===== src/rtl/uart_rx_fifo_pkg.sv =====
// Shared definitions for the UART receive path: FSM states and frame constants.
package uart_rx_fifo_pkg;

    typedef enum logic [2:0] {
        RX_IDLE,
        RX_START,
        RX_DATA,
        RX_STOP,
        RX_BREAK
    } rx_state_e;

    localparam int UART_DATA_BITS = 8;
    localparam int BAUD_DIV_MIN   = 4;

endpackage


===== src/rtl/uart_rx_fifo_rx_byte_fifo.sv =====
// Synchronous byte FIFO with a registered head output. A push into a full FIFO
// is accepted when a pop happens in the same cycle; otherwise it is dropped.
module rx_byte_fifo #(
    parameter int DEPTH = 64,
    parameter int WIDTH = 8
) (
    input  logic             clk,
    input  logic             rst_n,
    input  logic             push,
    input  logic [WIDTH-1:0] push_data,
    input  logic             pop,
    output logic             full,
    output logic             empty,
    output logic             push_drop,
    output logic [WIDTH-1:0] head_q
);

    localparam int AW = $clog2(DEPTH);

    logic [AW:0]      wr_ptr;
    logic [AW:0]      rd_ptr;
    logic [WIDTH-1:0] mem [DEPTH];
    logic             pop_ok;
    logic             push_ok;

    // Extra pointer MSB tells full (MSBs differ) from empty (pointers equal).
    assign empty     = (wr_ptr == rd_ptr);
    assign full      = (wr_ptr[AW-1:0] == rd_ptr[AW-1:0]) && (wr_ptr[AW] != rd_ptr[AW]);
    assign pop_ok    = pop && !empty;
    assign push_ok   = push && (!full || pop_ok);
    assign push_drop = push && !push_ok;

    // Storage array; no reset needed, validity is tracked by the pointers.
    always_ff @(posedge clk) begin
        if (push_ok) mem[wr_ptr[AW-1:0]] <= push_data;
    end

    // Pointers and popped-byte register. On a full push+pop the read sees the
    // old head before the write lands in the same slot.
    always_ff @(posedge clk) begin
        if (!rst_n) begin
            wr_ptr <= '0;
            rd_ptr <= '0;
            head_q <= '0;
        end else begin
            if (push_ok) wr_ptr <= wr_ptr + (AW+1)'(1);
            if (pop_ok) begin
                rd_ptr <= rd_ptr + (AW+1)'(1);
                head_q <= mem[rd_ptr[AW-1:0]];
            end
        end
    end

endmodule


===== src/rtl/uart_rx_fifo.sv =====
// 8N1 UART receiver feeding a byte FIFO; host pops with a level-toggle handshake.
module uart_rx_fifo
    import uart_rx_fifo_pkg::*;
#(
    parameter int FIFO_DEPTH  = 64,
    parameter int SYNC_STAGES = 2
) (
    input  logic        clk,
    input  logic        rst_n,
    input  logic [15:0] baud_div,
    input  logic        uart_rx_pin,
    input  logic        uart_rx_read,
    output logic        uart_rx_ready,
    output logic [7:0]  uart_rx_byte,
    output logic        uart_rx_overflow,
    output logic        uart_rx_frame_err
);

    logic [SYNC_STAGES-1:0]    sync_q;
    logic                      rx_s;
    logic                      read_q;
    logic                      pop;
    rx_state_e                 state_q, state_d;
    logic [15:0]               cnt_q, cnt_d;
    logic [2:0]                bit_q, bit_d;
    logic [UART_DATA_BITS-1:0] sr_q, sr_d;
    logic                      fire;
    logic                      push;
    logic                      ferr;
    logic                      push_drop;
    logic                      fifo_full;
    logic                      fifo_empty;
    logic [15:0]               half_div;

    assign rx_s     = sync_q[SYNC_STAGES-1];
    assign pop      = (uart_rx_read != read_q);
    assign fire     = (cnt_q == 16'd0);
    assign half_div = {1'b0, baud_div[15:1]};

    // RX pin synchroniser; resets to the idle (high) line level.
    always_ff @(posedge clk) begin
        if (!rst_n) sync_q <= '1;
        else        sync_q <= {sync_q[SYNC_STAGES-2:0], uart_rx_pin};
    end

    // Toggle history; loaded from the pin in reset too so release never pops.
    always_ff @(posedge clk) begin
        read_q <= uart_rx_read;
    end

    // Receiver state, baud counter, bit index and shift register.
    always_ff @(posedge clk) begin
        if (!rst_n) begin
            state_q <= RX_IDLE;
            cnt_q   <= '0;
            bit_q   <= '0;
            sr_q    <= '0;
        end else begin
            state_q <= state_d;
            cnt_q   <= cnt_d;
            bit_q   <= bit_d;
            sr_q    <= sr_d;
        end
    end

    // Next-state logic: start verified at half a bit, then one sample per bit.
    always_comb begin
        state_d = state_q;
        cnt_d   = cnt_q - 16'd1;
        bit_d   = bit_q;
        sr_d    = sr_q;
        push    = 1'b0;
        ferr    = 1'b0;
        case (state_q)
            RX_IDLE: begin
                if (!rx_s) begin
                    state_d = RX_START;
                    cnt_d   = half_div - 16'd1;
                end
            end
            RX_START: begin
                if (fire) begin
                    if (!rx_s) begin
                        state_d = RX_DATA;
                        bit_d   = '0;
                        cnt_d   = baud_div - 16'd1;
                    end else begin
                        state_d = RX_IDLE;
                    end
                end
            end
            RX_DATA: begin
                if (fire) begin
                    sr_d  = {rx_s, sr_q[UART_DATA_BITS-1:1]};
                    cnt_d = baud_div - 16'd1;
                    if (bit_q == 3'(UART_DATA_BITS-1)) state_d = RX_STOP;
                    else                               bit_d   = bit_q + 3'd1;
                end
            end
            RX_STOP: begin
                if (fire) begin
                    if (rx_s) begin
                        push    = 1'b1;
                        state_d = RX_IDLE;
                    end else begin
                        ferr    = 1'b1;
                        state_d = RX_BREAK;
                    end
                end
            end
            RX_BREAK: begin
                if (rx_s) state_d = RX_IDLE;
            end
            default: state_d = RX_IDLE;
        endcase
    end

    // Error pulses, registered so they line up with the ready rise.
    always_ff @(posedge clk) begin
        if (!rst_n) begin
            uart_rx_overflow  <= 1'b0;
            uart_rx_frame_err <= 1'b0;
        end else begin
            uart_rx_overflow  <= push_drop;
            uart_rx_frame_err <= ferr;
        end
    end

    rx_byte_fifo #(
        .DEPTH (FIFO_DEPTH),
        .WIDTH (UART_DATA_BITS)
    ) u_fifo (
        .clk       (clk),
        .rst_n     (rst_n),
        .push      (push),
        .push_data (sr_q),
        .pop       (pop),
        .full      (fifo_full),
        .empty     (fifo_empty),
        .push_drop (push_drop),
        .head_q    (uart_rx_byte)
    );

    assign uart_rx_ready = !fifo_empty;

endmodule


===== config.mk =====
export PLATFORM = ihp-sg13g2
export DESIGN_NAME = uart_rx_fifo
export DESIGN_NICKNAME = d
export VERILOG_FILES = /design/src/rtl/uart_rx_fifo_pkg.sv /design/src/rtl/uart_rx_fifo_rx_byte_fifo.sv /design/src/rtl/uart_rx_fifo.sv
export SDC_FILE = /design/constraint.sdc
export NUM_CORES = 1
export LEC_CHECK = 0
export BUFFER_PORTS_ARGS = -buffer_cell sg13g2_buf_2
export CORE_MARGIN = 22
export CORE_UTILIZATION = 56
export DETAILED_ROUTE_END_ITERATION = 7
export PLACE_DENSITY = 0.79
export SLEW_MARGIN = 30
export SYNTH_ARGS = -nofsm -noshare
export SYNTH_HDL_FRONTEND = slang
export SYNTH_HIERARCHICAL = 1
export SYNTH_SLANG_ARGS = --single-unit

===== constraint.sdc =====
create_clock -name clk -period 2.04 [get_ports clk]
set_input_delay 0.102 -clock clk [delete_from_list [all_inputs] [get_ports clk]]
set_output_delay 0.102 -clock clk [all_outputs]
set_load 0.005 [all_outputs]

===== ihp-sg13g2_excerpts/config.mk =====
# Some lines of ihp-sg13g2/config.mk
# The design's config.mk overrides what is set with ?=.
export DONT_USE_CELLS += \
sg13g2_lgcp_1 \
sg13g2_sighold \
sg13g2_slgcp_1 \
sg13g2_dfrbp_2
export CORE_MARGIN ?= 17.5
export PLACE_DENSITY ?= 0.65
export MIN_ROUTING_LAYER    ?= Metal2
export MAX_ROUTING_LAYER    ?= Metal5

===== ihp-sg13g2_excerpts/tech.lef =====
# Some lines of ihp-sg13g2/lef/sg13g2_tech.lef
LAYER Metal1
  TYPE ROUTING ;
  DIRECTION HORIZONTAL ;
  PITCH 0.42 ;
  WIDTH 0.16 ;
END Metal1
LAYER Metal2
  TYPE ROUTING ;
  DIRECTION VERTICAL ;
  PITCH 0.48 ;
  WIDTH 0.20 ;
END Metal2
LAYER Metal3
  TYPE ROUTING ;
  DIRECTION HORIZONTAL ;
  PITCH 0.42 ;
  WIDTH 0.20 ;
END Metal3
LAYER Metal4
  TYPE ROUTING ;
  DIRECTION VERTICAL ;
  PITCH 0.48 ;
  WIDTH 0.20 ;
END Metal4
LAYER Metal5
  TYPE ROUTING ;
  DIRECTION HORIZONTAL ;
  PITCH 0.42 ;
  WIDTH 0.20 ;
END Metal5
# Some lines of ihp-sg13g2/lef/sg13g2_stdcell.lef
SITE CoreSite
  CLASS CORE ;
  SIZE 0.48 BY 3.78 ;
END CoreSite

===== ihp-sg13g2_excerpts/setRC.tcl =====
# Some lines of ihp-sg13g2/setRC.tcl
# Resistance in kohm and capacitance in pF, per um of wire. Final timing uses extracted values instead.
set_layer_rc -layer Metal2 -resistance 2.53519E-03 -capacitance 1.69121E-04
set_layer_rc -layer Metal3 -resistance 1.54329E-03 -capacitance 1.82832E-04
set_layer_rc -layer Metal4 -resistance 6.31424E-04 -capacitance 1.66454E-04
set_layer_rc -layer Metal5 -resistance 6.84051E-04 -capacitance 8.57431E-05
set_wire_rc -signal -resistance 2.07259E-03 -capacitance 1.73072E-04
set_wire_rc -clock -resistance 2.48603E-03 -capacitance 1.44812E-04

===== ihp-sg13g2_excerpts/cells.lib =====
/* Excerpt of the cell library that the flow read, with its values unchanged. Cells: for some kinds
   of gate, the type with the most total area after synthesis of the first run. It also covers part
   of the worst setup path after layout of the first run. Some of that path's arcs have their delay
   table, with only the index points near the path's slews and loads. Everything else is left out.
   */
/* ihp-sg13g2/lib/sg13g2_stdcell_typ_1p20V_25C.lib */
library (sg13g2_stdcell_typ_1p20V_25C) {
  delay_model : table_lookup;
  capacitive_load_unit (1,pf);
  leakage_power_unit : "1pW";
  time_unit : "1ns";
  voltage_unit : "1V";
  nom_temperature : 25;
  nom_voltage : 1.2;
  operating_conditions (sg13g2_stdcell_typ_1p20V_25C) {
    process : 1;
    temperature : 25;
    voltage : 1.2;
  }
  lu_table_template (TIMING_DELAY_7x7ds1) {
    variable_1 : input_net_transition;
    variable_2 : total_output_net_capacitance;
  }
  cell (sg13g2_buf_1) {
    area : 7.2576;
    pin (X) {
      direction : "output";
      function : "A";
      timing () {
        related_pin : "A";
        timing_sense : positive_unate;
        timing_type : combinational;
        cell_fall (TIMING_DELAY_7x7ds1) {
          index_1 ("0.0186, 0.0966, 0.174");
          index_2 ("0.001, 0.0234");
          values ( \
            "0.0526983, 0.107891", \
            "0.0854813, 0.142136", \
            "0.105421, 0.163464" \
          );
        }
      }
    }
    pin (A) {
      direction : "input";
      capacitance : 0.00226339;
      rise_capacitance : 0.00229273;
      fall_capacitance : 0.00223405;
    }
  }
  cell (sg13g2_buf_8) {
    area : 23.5872;
    cell_leakage_power : 692.69;
    pin (X) {
      direction : "output";
      function : "A";
    }
    pin (A) {
      direction : "input";
      capacitance : 0.00856578;
      rise_capacitance : 0.00870885;
      fall_capacitance : 0.00842272;
    }
  }
  cell (sg13g2_dfrbpq_1) {
    area : 48.9888;
    cell_leakage_power : 510.516;
    pin (Q) {
      direction : "output";
      function : "IQ";
    }
    pin (CLK) {
      direction : "input";
      capacitance : 0.00276968;
      rise_capacitance : 0.00296935;
      fall_capacitance : 0.00253673;
    }
    pin (D) {
      direction : "input";
      capacitance : 0.00141962;
      rise_capacitance : 0.00140953;
      fall_capacitance : 0.00142972;
    }
    pin (RESET_B) {
      direction : "input";
      capacitance : 0.00508666;
      rise_capacitance : 0.00509659;
      fall_capacitance : 0.00507838;
    }
    ff (IQ,IQN) {
      clear : "RESET_B'";
      clocked_on : "CLK";
      next_state : "D";
    }
  }
  cell (sg13g2_dfrbpq_2) {
    area : 50.8032;
    pin (Q) {
      direction : "output";
      function : "IQ";
      timing () {
        related_pin : "CLK";
        timing_sense : non_unate;
        timing_type : rising_edge;
        cell_fall (TIMING_DELAY_7x7ds1) {
          index_1 ("0.0186, 0.0966, 0.174");
          index_2 ("0.001, 0.0468");
          values ( \
            "0.166796, 0.229169", \
            "0.204373, 0.266674", \
            "0.229688, 0.291984" \
          );
        }
      }
    }
    pin (CLK) {
      direction : "input";
      capacitance : 0.00277906;
      rise_capacitance : 0.00297907;
      fall_capacitance : 0.00254571;
    }
    pin (D) {
      direction : "input";
      capacitance : 0.00142328;
      rise_capacitance : 0.00141333;
      fall_capacitance : 0.00143324;
    }
    pin (RESET_B) {
      direction : "input";
      capacitance : 0.00513072;
      rise_capacitance : 0.00514108;
      fall_capacitance : 0.00512209;
    }
    ff (IQ,IQN) {
      clear : "RESET_B'";
      clocked_on : "CLK";
      next_state : "D";
    }
  }
  cell (sg13g2_mux2_1) {
    area : 18.144;
    cell_leakage_power : 246.339;
    pin (X) {
      direction : "output";
      function : "(!S*A0)+(S*A1)";
    }
    pin (A0) {
      direction : "input";
      capacitance : 0.00278055;
      rise_capacitance : 0.00282301;
      fall_capacitance : 0.00273808;
    }
    pin (A1) {
      direction : "input";
      capacitance : 0.00288461;
      rise_capacitance : 0.0029269;
      fall_capacitance : 0.00284232;
    }
    pin (S) {
      direction : "input";
      capacitance : 0.00505031;
      rise_capacitance : 0.00509659;
      fall_capacitance : 0.00500403;
    }
  }
  cell (sg13g2_nand2_2) {
    area : 10.8864;
    pin (Y) {
      direction : "output";
      function : "!(A*B)";
      timing () {
        related_pin : "A";
        timing_sense : negative_unate;
        timing_type : combinational;
        cell_fall (TIMING_DELAY_7x7ds1) {
          index_1 ("0.0966, 0.174");
          index_2 ("0.001, 0.0468");
          values ( \
            "0.0486642, 0.169885", \
            "0.0604594, 0.205843" \
          );
        }
      }
    }
    pin (A) {
      direction : "input";
      capacitance : 0.00559162;
      rise_capacitance : 0.00568422;
      fall_capacitance : 0.00549903;
    }
    pin (B) {
      direction : "input";
      capacitance : 0.00571313;
      rise_capacitance : 0.00595231;
      fall_capacitance : 0.00547395;
    }
  }
  cell (sg13g2_nand3_1) {
    area : 9.072;
    cell_leakage_power : 87.1848;
    pin (Y) {
      direction : "output";
      function : "!(A*B*C)";
      timing () {
        related_pin : "C";
        timing_sense : negative_unate;
        timing_type : combinational;
        cell_fall (TIMING_DELAY_7x7ds1) {
          index_1 ("0.0186, 0.0966");
          index_2 ("0.001, 0.0234, 0.039");
          values ( \
            "0.0571511, 0.192513, 0.285443", \
            "0.0828929, 0.223763, 0.317191" \
          );
        }
      }
    }
    pin (A) {
      direction : "input";
      capacitance : 0.00287977;
      rise_capacitance : 0.00291574;
      fall_capacitance : 0.0028438;
    }
    pin (B) {
      direction : "input";
      capacitance : 0.00300949;
      rise_capacitance : 0.00311491;
      fall_capacitance : 0.00290407;
    }
    pin (C) {
      direction : "input";
      capacitance : 0.00297917;
      rise_capacitance : 0.00310025;
      fall_capacitance : 0.00285809;
    }
  }
  cell (sg13g2_nor2_2) {
    area : 10.8864;
    pin (Y) {
      direction : "output";
      function : "!(A+B)";
      timing () {
        related_pin : "B";
        timing_sense : negative_unate;
        timing_type : combinational;
        cell_rise (TIMING_DELAY_7x7ds1) {
          index_1 ("0.0186, 0.0966");
          index_2 ("0.001, 0.0234");
          values ( \
            "0.0310609, 0.0993172", \
            "0.0515849, 0.133242" \
          );
        }
      }
    }
    pin (A) {
      direction : "input";
      capacitance : 0.00580332;
      rise_capacitance : 0.0057576;
      fall_capacitance : 0.00584904;
    }
    pin (B) {
      direction : "input";
      capacitance : 0.00560432;
      rise_capacitance : 0.00575112;
      fall_capacitance : 0.00545751;
    }
  }
  cell (sg13g2_nor4_2) {
    area : 21.7728;
    pin (Y) {
      direction : "output";
      function : "!(A+B+C+D)";
      timing () {
        related_pin : "B";
        timing_sense : negative_unate;
        timing_type : combinational;
        cell_rise (TIMING_DELAY_7x7ds1) {
          index_1 ("0.0186, 0.0966");
          index_2 ("0.001, 0.0468");
          values ( \
            "0.106402, 0.381209", \
            "0.131772, 0.407908" \
          );
        }
      }
    }
    pin (A) {
      direction : "input";
      capacitance : 0.00575888;
      rise_capacitance : 0.00569235;
      fall_capacitance : 0.0058254;
    }
    pin (B) {
      direction : "input";
      capacitance : 0.00571716;
      rise_capacitance : 0.00569981;
      fall_capacitance : 0.0057345;
    }
    pin (C) {
      direction : "input";
      capacitance : 0.00567206;
      rise_capacitance : 0.00570015;
      fall_capacitance : 0.00564397;
    }
    pin (D) {
      direction : "input";
      capacitance : 0.00553397;
      rise_capacitance : 0.00571868;
      fall_capacitance : 0.00534926;
    }
  }
}

# Use of the excerpt's cells after synthesis of the first run
# synth_cells_by_type
lib_cell,count,area_um2
dfrbpq_1,569,27874.6
mux2_1,575,10432.8
buf_8,70,1651.1
nand3_1,132,1197.5
buf_1,97,704.0
nor4_2,4,87.1
nand2_2,2,21.8
nor2_2,1,10.9
types not in the excerpt (32),788,10096.3
total,2238,52076.0

# Slew, load and delay along the final worst setup path of the first run
# Extracted parasitics: loads include the wires, and delays are computed at the effective capacitance, not at the whole load.
# layout_path_start
path_kind,flip-flop to flip-flop
launch_clk_at_ns,0.3367
# layout_arcs
lib_cell,arc,edges,input_wire_delay_ns,in_slew_ns,fanout,load_pF,cell_delay_ns
dfrbpq_2,CLK->Q,rise->fall,0.0000,0.0259,4,0.0191,0.1949
nor4_2,B->Y,fall->rise,0.0003,0.0420,2,0.0117,0.1780
nand2_2,A->Y,rise->fall,0.0002,0.1578,2,0.0113,0.0896
nor3_2,A->Y,fall->rise,0.0001,0.0658,2,0.0077,0.1151
nand3_1,C->Y,rise->fall,0.0001,0.0899,2,0.0162,0.1756
buf_1,A->X,fall->fall,0.0002,0.1658,1,0.0041,0.1113
buf_1,A->X,fall->fall,0.0000,0.0280,1,0.0063,0.0697
buf_1,A->X,fall->fall,0.0001,0.0289,1,0.0069,0.0716
buf_1,A->X,fall->fall,0.0002,0.0308,1,0.0065,0.0715
buf_1,A->X,fall->fall,0.0001,0.0298,1,0.0042,0.0652
buf_1,A->X,fall->fall,0.0000,0.0231,1,0.0052,0.0650
buf_1,A->X,fall->fall,0.0001,0.0259,1,0.0062,0.0686
buf_1,A->X,fall->fall,0.0001,0.0288,1,0.0077,0.0735
buf_1,A->X,fall->fall,0.0001,0.0330,1,0.0036,0.0652
buf_1,A->X,fall->fall,0.0000,0.0217,1,0.0054,0.0647
buf_1,A->X,fall->fall,0.0001,0.0261,1,0.0045,0.0645
buf_1,A->X,fall->fall,0.0000,0.0239,1,0.0047,0.0641
buf_1,A->X,fall->fall,0.0000,0.0244,1,0.0029,0.0599
buf_1,A->X,fall->fall,0.0000,0.0196,1,0.0039,0.0602
buf_1,A->X,fall->fall,0.0000,0.0221,2,0.0116,0.0803
nor2_2,B->Y,fall->rise,0.0001,0.0445,1,0.0094,0.0651
# layout_path_end
t_arrival_ns,2.2124
t_required_ns,2.2498
path_slack_ns,0.0374

==> results of run 1 <==
## flip-flops by register name (all words and copies together) (netlist names)
register,flops
sr_q,8
uart_rx_overflow,1
read_q,1
sync_q,2
cnt_q,16
u_fifo/rd_ptr,7
bit_q,3
u_fifo/wr_ptr,7
state_q,3
uart_rx_frame_err,1
u_fifo/head_q,8
u_fifo/mem,512
## power by group through the flow
stage | sequential (mW) | combinational [mW] | clock [mW]
2_1_floorplan | 15.4 | 0.376 | 0
3_3_place_gp | 15.4 | 0.472 | 0
3_5_place_dp | 15.4 | 0.474 | 0
4_1_cts | 15.3 | 0.501 | 10.4
5_1_grt | 15.3 | 0.609 | 10.8
6_report | 15.3 | 0.540 | 10.3
## final cells by class
class	count	area (sq um)	area share (%)
multi-input combinational	1407	20720	34.05
tie	569	4130	6.787
inverter	19	105.2	0.1729
timing repair buffer	377	3560	5.850
sequential	569	27880	45.82
clock buffer	98	4445	7.305
clock inverter	1	5.443	0.008945
## final timing paths
kind	to	start
worst max-delay path	uart_rx_frame_err$_SDFF_PN0_	cnt_q[1]$_SDFF_PN0_
worst min-delay path	cnt_q[5]$_SDFF_PN0_	baud_div[6]
worst max register to register	uart_rx_frame_err$_SDFF_PN0_	cnt_q[1]$_SDFF_PN0_
worst min register to register	sync_q[1]$_SDFF_PN1_	sync_q[0]$_SDFF_PN1_
## metal layers
metal / routed length (um) / vias up / global-route usage, %
Metal5: 42 / - / 0
Metal4: 4776 / 8 / 0.4170
Metal1: - / 9541 / -
Metal2: 53320 / 8984 / 27.04
Metal3: 42810 / 657 / 16.41
## repair_timing
item	in CTS	in global routing
setup buffers	0	17
endpoints found under the setup margin	185	479
gates resized for setup	6	35
endpoints found under the hold margin	8	0
pin swaps	1	9
hold buffers	10	0
## cells in the final DEF (no fill, tap or decap), drive strengths merged
master / n
a22oi: 23
and2: 25
a21o: 5
nand3b: 4
nand2b: 72
tiehi: 569
nor3: 25
a21oi: 43
nor2b: 18
nor2: 85
xor2: 26
xnor2: 16
and3: 11
or3: 6
nand3: 132
and4: 3
a221oi: 6
o21ai: 81
or2: 11
inv: 20
nand4: 31
dlygate4sd3: 10
nand2: 94
mux2: 575
mux4: 83
nor4: 28
or4: 4
buf: 465
dfrbpq: 569
## stage by stage
stage	util, %	std cells
floorplan	-	2804
finish	66.02	3040
global placement	60.64	2915
CTS	65.68	3024
detailed placement	60.64	2915
global route	66.02	3040
## critical path: stages, from the launching register on
cell	delay, ns
dfrbpq_2	0.19
nor4_2	0.18
nand2_2	0.09
nor3_2	0.12
nand3_1	0.18
buf_1	0.11
buf_1	0.07
buf_1	0.07
buf_1	0.07
buf_1	0.07
buf_1	0.07
buf_1	0.07
buf_1	0.07
buf_1	0.07
buf_1	0.06
buf_1	0.06
buf_1	0.06
buf_1	0.06
buf_1	0.06
buf_1	0.08
nor2_2	0.07
==> flow_metrics.py, run 1 <==
metrics = {
    "die": {
        "start_util_pct": 56.49,
        "row_count": 80,
        "die_h_um": 348.9,
        "core-area_sq_um": 92170,
        "die_w_um": 348.9,
        "io_pins": 31,
        "dieArea_sq_um": 121700,
        "nWellTaps": 0,
    },
    "yosys": {
        "synth_area_sq_um": 52070,
        "synthesis.yosys.warnings": 4,
        "syn_avg_cell_area_sq_um": 23.28,
        "syn_inst": 2237,
    },
    "sta": {
        "finalHoldViolations": 0,
        "fin_crit_sh_pct": 98.17,
        "maxSlewViolCount": 0,
        "setup_viol": 0,
        "post-route-min-period_ns": 2.003,
        "drv_fanout": 1,
        "tightest_slew_ns": 0.6093,
        "whs_ns": 0.07172,
        "finalSetupTns_ns": 0,
        "clock-skew-final_ns": 0.01267,
        "setup_slack_ns": 0.03741,
        "clock.fmax_ghz": 0.4994,
        "rsz0062_at_grt": "yes",
        "slew_headroom_pct": 75.70,
    },
    "finish": {
        "postLayoutCellArea_sq_um": 60850,
        "layout.nets": 3052,
        "diodes": 0,
        "drive_gt1_share_pct": 9.079,
        "fillers": 4019,
        "syn_to_final_growth_pct": 16.87,
    },
    "worst_setup_path": {
        "crit_type": "reg2reg",
        "crit_fanout": 4,
        "startpoint_type": "register",
        "required_ns": 2.25,
        "r2r_slack_ns": 0.04,
        "end_kind": "register",
        "reg2regPathDepth": 20,
        "arrival_ns": 2.21,
    },
    "outcome": {
        "violations": "max-fanout violations",
        "status": "complete, but fails checks",
    },
    "pwr": {
        "powerDensity_nw_per_um2": 429.9,
        "p_clk_share_pct": 39.5,
        "p_sw_share_pct": 14.44,
        "switchingPower_mw": 3.778,
        "intPower_mw": 22.38,
        "leakage_nw": 2399,
        "seqPwrFrac_pct": 58.4,
        "vdd_drop_max_mv": 13.01,
        "p_total_mw": 26.16,
        "pwr-share-comb_pct": 2.1,
    },
    "detailed_routing": {
        "wl_per_cell_um": 33.21,
        "drt_first_pass_iters": 5,
        "detail-route-antenna-nets": 0,
        "drt_iter0_markers": 1185,
        "finalWirelength_um": 100900,
        "avgViaCountPerCell": 6.313,
        "drc": 0,
        "vias": 19190,
    },
    "place": {
        "dpl_cell_area_sq_um": 55890,
        "preCtsSetupSlack_ns": -0.02739,
        "dp_hpwl_um": 74960,
        "port_buffers": 30,
        "routabilityCongestion": 0.5110,
    },
    "clocking": {
        "clock_path_buffers": 3,
        "clkTransAtPathRegs_ns": 0.03,
        "clock-sinks": 569,
        "htreeDepth": 4,
        "worstSkewPairLatency_ns": 0.34,
        "clockRootBuffer": "buf_16",
        "cts_tree": "built",
        "numCtsBuffers": 89,
    },
    "global_route": {
        "grt_pass1_vias": 19913,
        "grt_max_degree": 17,
        "grt_use_total_pct": 10.69,
        "grt_pass1_wl_um": 151200,
        "antenna_found_initial": 0,
        "grt-ovfl-total": 0,
    },
    "worst_hold_path": {
        "hold_path.class": "in2reg",
        "worstHoldPathCells": 5,
    },
    "flow_run": {
        "drv_cap": 0,
    },
}
(Power assumes the default switching activity.)
==> inputs of run 2 (changes only) <==
--- a/config.mk
+++ b/config.mk
@@ -5,11 +5,12 @@
 export SDC_FILE = /design/constraint.sdc
 export NUM_CORES = 1
 export LEC_CHECK = 0
+export ABC_AREA = 1
 export BUFFER_PORTS_ARGS = -buffer_cell sg13g2_buf_2
 export CORE_MARGIN = 22
-export CORE_UTILIZATION = 56
+export CORE_UTILIZATION = 57
 export DETAILED_ROUTE_END_ITERATION = 7
-export PLACE_DENSITY = 0.79
+export PLACE_DENSITY = 0.8
 export SLEW_MARGIN = 30
 export SYNTH_ARGS = -nofsm -noshare
 export SYNTH_HDL_FRONTEND = slang
==> run 2 against run 1 <==
The run ends with max-fanout violations, negative setup slack unresolved. Synthesized cell count increased by 54%. Clock skew increased by 0.0018 ns. Global-route usage increased by 0.67 points. Count of clock-buffer cells in the layout unchanged. First-iteration DRC count increased by 62%. Wire length increased by 17%. Register-to-register slack got worse by 0.05 ns. Non-clock buffer count increased by 255. Total power increased by 1.8%. Die area increased by 5.5%. Sequential power about the same. Cell area increased by 8.1%. Critical path type unchanged. Largest cell class unchanged.
==> flow_metrics.py, run 2 <==
metrics = {
    "detailed_routing": {
        "finalWirelength_um": 117700,
        "vias": 26458,
        "avgViaCountPerCell": 5.998,
        "wl_per_cell_um": 26.69,
        "detail-route-antenna-nets": 0,
        "drt_first_pass_iters": 5,
        "drt_iter0_markers": 1925,
        "drc": 0,
    },
    "yosys": {
        "syn_inst": 3447,
        "synthesis.yosys.warnings": 4,
        "syn_avg_cell_area_sq_um": 16.35,
        "synth_area_sq_um": 56370,
    },
    "worst_hold_path": {
        "hold-path-endpoint": "cnt_q[0]$_SDFF_PN0_",
        "worstHoldPathCells": 4,
        "hold_path.class": "in2reg",
        "holdCritStartpoint": "baud_div[1]",
    },
    "finish": {
        "drive_gt1_share_pct": 13.56,
        "largest_reg_flops": 512,
        "diodes": 0,
        "syn_to_final_growth_pct": 16.72,
        "final_cell_mix": "nand2_1 (616), o21ai_1 (578), tiehi (569)",
        "layout.nets": 4423,
        "postLayoutCellArea_sq_um": 65790,
        "fin_util_pct": 66.80,
        "final_common_cell": "nand2_1",
    },
    "pwr": {
        "intPower_mw": 22.59,
        "vdd_drop_max_mv": 17.39,
        "leakage_nw": 2464,
        "seqPwrFrac_pct": 57.7,
        "switchingPower_mw": 4.034,
        "p_clk_share_pct": 39.1,
        "powerDensity_nw_per_um2": 404.7,
        "p_sw_share_pct": 15.15,
        "pwr-share-comb_pct": 3.2,
    },
    "sta": {
        "tightest_slew_ns": 0.6054,
        "maxSlewViolCount": 0,
        "fin_crit_sh_pct": 100.8,
        "clock.fmax_ghz": 0.4865,
        "rsz0062_at_grt": "yes",
        "drv_fanout": 1,
        "clock-skew-final_ns": 0.01443,
        "setup_viol": 6,
        "finalSetupTns_ns": -0.05899,
        "slew_headroom_pct": 75.86,
        "post-route-min-period_ns": 2.056,
        "finalHoldViolations": 0,
        "setup_slack_ns": -0.01553,
    },
    "global_route": {
        "grt_pass1_wl_um": 172300,
        "grt_max_degree": 17,
        "grt_use_total_pct": 11.36,
        "grt_pass1_vias": 25026,
        "grt-ovfl-total": 0,
        "antenna_found_initial": 0,
    },
    "place": {
        "dpl_cell_area_sq_um": 58340,
        "routabilityCongestion": 0.4828,
        "port_buffers": 30,
        "dp_hpwl_um": 84440,
    },
    "clocking": {
        "worstSkewPairLatency_ns": 0.34,
        "cts_tree": "built",
        "clockRootBuffer": "buf_16",
        "clkTransAtPathRegs_ns": 0.02,
        "clock_path_buffers": 3,
        "htreeDepth": 4,
        "clock-sinks": 569,
        "numCtsBuffers": 89,
    },
    "die": {
        "die_h_um": 358.5,
        "die_w_um": 358.5,
        "dieArea_sq_um": 128500,
        "row_count": 83,
        "core-area_sq_um": 98490,
        "start_util_pct": 57.23,
        "io_pins": 31,
        "nWellTaps": 0,
    },
    "worst_setup_path": {
        "end_kind": "register",
        "crit_type": "reg2reg",
        "arrival_ns": 2.24,
        "cpMaxStageDelayCell": "dfrbpq_2",
        "required_ns": 2.23,
        "r2r-start": "cnt_q[0]$_SDFF_PN0_",
        "cp_slowest_stage_delay_ns": 0.19,
        "cp_cell_sequence": "nor2_2 -> nand4_1 -> nor3_2 -> nand3_1 -> nor3_2 -> nand3_1 -> inv_2 -> and3_2 -> nand2_2 -> buf_8 -> inv_16 -> buf_8 -> buf_16 -> nand3_1 -> buf_4 -> buf_8 -> o21ai_1",
        "r2r-end": "u_fifo/mem[6][4]$_DFFE_PP_",
        "r2r_slack_ns": -0.02,
        "startpoint_type": "register",
        "reg2regPathDepth": 17,
        "crit_fanout": 8,
    },
    "outcome": {
        "violations": "max-fanout violations, negative setup slack",
        "status": "complete, but fails checks",
    },
    "flow_run": {
        "drv_cap": 0,
    },
}
==> run 2: worst max path at each step <==
| stage | to | slack (ns) | startpoint |
|---|---|---|---|
| floorplan | u_fifo/mem[30][0]$_DFFE_PP_ | -0.13 | cnt_q[0]$_SDFF_PN0_ |
| global placement | u_fifo/mem[59][2]$_DFFE_PP_ | -0.002 | cnt_q[0]$_SDFF_PN0_ |
| detailed placement | u_fifo/mem[59][2]$_DFFE_PP_ | -0.02 | cnt_q[0]$_SDFF_PN0_ |
| CTS | u_fifo/mem[30][0]$_DFFE_PP_ | 0.001 | cnt_q[0]$_SDFF_PN0_ |
| global route | u_fifo/mem[6][4]$_DFFE_PP_ | -0.23 | cnt_q[0]$_SDFF_PN0_ |
| finish | u_fifo/mem[6][4]$_DFFE_PP_ | -0.02 | cnt_q[0]$_SDFF_PN0_ |
==> run 2: layout make-up <==
type	count	area, sq um
clock inverter	1	5.443
clock buffer	98	4445
fill	4692	32700
timing repair buffer	632	7519
tie	569	4130
inverter	129	749.3
multi-input combinational	2413	21060
sequential	569	27880
==> run 2: repair_timing <==
action	4_1_cts	5_1_grt
hold endpoints to repair	4	0
pin swaps	1	7
setup buffers	31	66
cloned	0	0
hold buffers	4	0
setup endpoints to repair	281	503
resized for setup	22	298
==> run 2: worst max-delay path, delay by kind of cell, from the launching register on <==
kind,cells,cell delay (ns)
AOI/OAI and AO/OA,1,0.10
DFF,1,0.19
buffers and inverters,7,0.56
and+or+nand+nor,9,1.05
==> run 2: power by group through the flow <==
stage | registers (mW) | clock network (mW) | logic [mW]
after global routing | 15.4 | 10.8 | 0.983
final | 15.4 | 10.4 | 0.857
after global placement | 15.5 | 0 | 0.771
after detailed placement | 15.5 | 0 | 0.787
after floorplan | 15.5 | 0 | 0.616
after CTS | 15.4 | 10.4 | 0.804
==> run 2: stage by stage <==
stage          worst slack, ns  instances  hold slack [ns]  power, mW
2_1_floorplan          -0.1301       4014           0.1342      16.09
3_3_place_gp         -0.002356       4211           0.2074      16.25
3_5_place_dp          -0.01775       4211           0.2093      16.27
4_1_cts               0.001038       4345          0.01761      26.57
5_1_grt                -0.2316       4411         0.007418      27.17
6_report              -0.01553       4411          0.07954      26.62
==> run 2: routing by layer <==
metal	up-vias	wire length, um	global-route usage, %
Metal5	-	469	0.05052
Metal1	13145	-	-
Metal4	45	8328	0.1322
Metal2	12026	58700	27.97
Metal3	1242	50220	18.26
==> inputs of run 3 (changes only) <==
--- a/config.mk
+++ b/config.mk
@@ -10,6 +10,7 @@
 export CORE_MARGIN = 22
 export CORE_UTILIZATION = 57
 export DETAILED_ROUTE_END_ITERATION = 7
+export GPL_TIMING_DRIVEN = 0
 export PLACE_DENSITY = 0.8
 export SLEW_MARGIN = 30
 export SYNTH_ARGS = -nofsm -noshare
==> run 3 against run 2 <==
The flow still finishes with violations (max-fanout violations, negative setup slack). Critical path depth rose by 2. Utilization grew 7.7 points. Flip-flop and latch count unchanged. Wire length is 56% higher. Combinational power grew 7.5%. Maximum frequency down 9.3%. Largest cell class unchanged. Highest routed layer unchanged.
==> flow_metrics.py, run 3 (synthesized netlist as in run 2, its figures left out) <==
metrics = {
    "die": {
        "die_h_um": 358.5,
        "die_w_um": 358.5,
        "row_count": 83,
        "start_util_pct": 57.23,
        "dieArea_sq_um": 128500,
        "core-area_sq_um": 98490,
        "nWellTaps": 0,
        "io_pins": 31,
    },
    "clocking": {
        "clkTransAtPathRegs_ns": 0.03,
        "clockRootBuffer": "buf_16",
        "worstSkewPairLatency_ns": 0.35,
        "htreeDepth": 4,
        "numCtsBuffers": 89,
        "clock_path_buffers": 3,
        "clock-sinks": 569,
        "cts_tree": "built",
    },
    "sta": {
        "post-route-min-period_ns": 2.265,
        "tightest_slew_ns": 0.5026,
        "setup_slack_ns": -0.2253,
        "clock.fmax_ghz": 0.4414,
        "fin_crit_sh_pct": 111.0,
        "setup_viol": 515,
        "drv_fanout": 1,
        "whs_ns": 0.08775,
        "slew_headroom_pct": 79.95,
        "clock-skew-final_ns": 0.01908,
        "rsz0062_at_grt": "yes",
        "maxSlewViolCount": 0,
        "finalHoldViolations": 0,
    },
    "detailed_routing": {
        "drt_iter0_markers": 3570,
        "avgViaCountPerCell": 6.643,
        "finalWirelength_um": 183100,
        "vias": 30171,
        "drc": 0,
        "detail-route-antenna-nets": 0,
        "wl_per_cell_um": 40.32,
        "drt_first_pass_iters": 7,
    },
    "place": {
        "routabilityCongestion": 0.5555,
        "dp_cells": 4286,
        "dp_hpwl_um": 130800,
        "port_buffers": 29,
    },
    "global_route": {
        "grt_pass1_wl_um": 249100,
        "grt_max_degree": 17,
        "grt_pass1_vias": 28077,
        "antenna_found_initial": 0,
        "grt-ovfl-total": 0,
        "grt_use_total_pct": 18.09,
    },
    "worst_setup_path": {
        "crit_cells": 19,
        "cp_common_cell": "buf_8",
        "crit_type": "reg2reg",
        "arrival_ns": 2.47,
        "cpMaxStageDelayCell": "nand3_1",
        "path_buf_inv": 10,
        "critical-path-top-delay-family": "buffers and inverters",
        "required_ns": 2.25,
        "end_kind": "register",
        "r2r-start": "u_fifo/rd_ptr[4]$_SDFFE_PN0P_",
        "reg2regPathDepth": 19,
        "cp_slowest_stage_delay_ns": 0.27,
        "crit_fanout": 8,
        "cp_cell_sequence": "buf_8 -> buf_1 -> xnor2_1 -> nand4_1 -> nor2_2 -> nand3_1 -> nand2_2 -> buf_8 -> buf_1 -> nor2_2 -> buf_8 -> buf_16 -> nand2_2 -> buf_8 -> buf_16 -> buf_16 -> buf_8 -> nand2_2 -> o21ai_1",
        "startpoint": "u_fifo/rd_ptr[4]$_SDFFE_PN0P_",
        "startpoint_type": "register",
    },
    "pwr": {
        "p_total_mw": 26.84,
        "powerDensity_nw_per_um2": 365.7,
        "leakage_nw": 2247,
        "vdd_drop_max_mv": 7.481,
    },
    "worst_hold_path": {
        "hold_path.class": "in2reg",
        "holdCritStartpoint": "baud_div[14]",
        "worstHoldPathCells": 5,
    },
    "finish": {
        "diodes": 0,
        "final_cell_mix": "nand2_1 (639), o21ai_1 (578), tiehi (569)",
        "drive_gt1_share_pct": 17.28,
        "fin_cells": 4542,
        "largest_reg_flops": 512,
        "layout.nets": 4554,
        "syn_to_final_growth_pct": 30.22,
        "fillers": 3919,
        "final_common_cell": "nand2_1",
    },
    "outcome": {
        "violations": "max-fanout violations, negative setup slack",
        "status": "complete, but fails checks",
    },
    "flow_run": {
        "drv_cap": 0,
    },
}
[run 3: changes by cell type in the layout (fill, tap and decap cells not counted), sizes merged]
cell and delta:
buf +131
[run 3: cell type report]
type                    count  area (sq um)  area share, %
clock inverters             1         5.443       0.007416
inverters                 129         749.3          1.021
plain buffers             332          6887          9.383
repair buffers            431          8303          11.31
multi-input cells        2413         21000          28.61
flip-flops and latches    569         27880          37.98
tie cells                 569          4130          5.626
clock buffers              98          4445          6.056
[run 3: worst min-delay path, delay by kind of cell]
family          cells  cell delay [ns]
compound gates      2             0.13
buf+inv             1             0.07
simple gates        2             0.09
[run 3: routing by layer]
metal	global-route usage (%)	share of wire, %	vias up	wire (um)
Metal1	-	-	13417	-
Metal3	28.72	43	2564	77900
Metal5	0.8907	2.6	-	4698
Metal4	5.397	16	356	28860
Metal2	38.78	39	13834	71670
[run 3: worst paths after layout]
kind	endpoint	slack [ns]
setup reg to reg	u_fifo/mem[7][6]$_DFFE_PP_	-0.23
hold / removal	cnt_q[14]$_SDFF_PN0_	0.09
setup / recovery	u_fifo/mem[7][6]$_DFFE_PP_	-0.23
hold reg to reg	sync_q[1]$_SDFF_PN1_	0.28
[run 3: report_power, final]
group	internal [mW]	total (mW)	switching, mW
Clock	6.97	10.6	3.59
Sequential	15.3	15.4	0.0576
Combinational	0.345	0.921	0.576
Total	22.6	26.8	4.22
[run 3: repair_timing]
| action | CTS | global route |
|---|---|---|
| setup buffers | 135 | 32 |
| setup endpoints to repair | 556 | 545 |
| pin swaps | 34 | 20 |
| endpoints found under the hold margin | 10 | 2 |
| hold buffers | 3 | 1 |
| gates resized for setup | 595 | 53 |
[run 3: through the flow]
| step | instance area [sq um] | utilization, % | setup TNS [ns] | setup WS, ns |
|---|---|---|---|---|
| floorplan | 60530 | - | -62.60 | -0.1301 |
| global placement | 60800 | 61.73 | -303.22 | -0.6451 |
| detailed placement | 62560 | 63.52 | -557.14 | -1.300 |
| CTS | 72730 | 73.85 | -69.09 | -0.2216 |
| global route | 73400 | 74.53 | -140.93 | -0.3752 |
| finish | 73400 | 74.53 | -52.03 | -0.2253 |
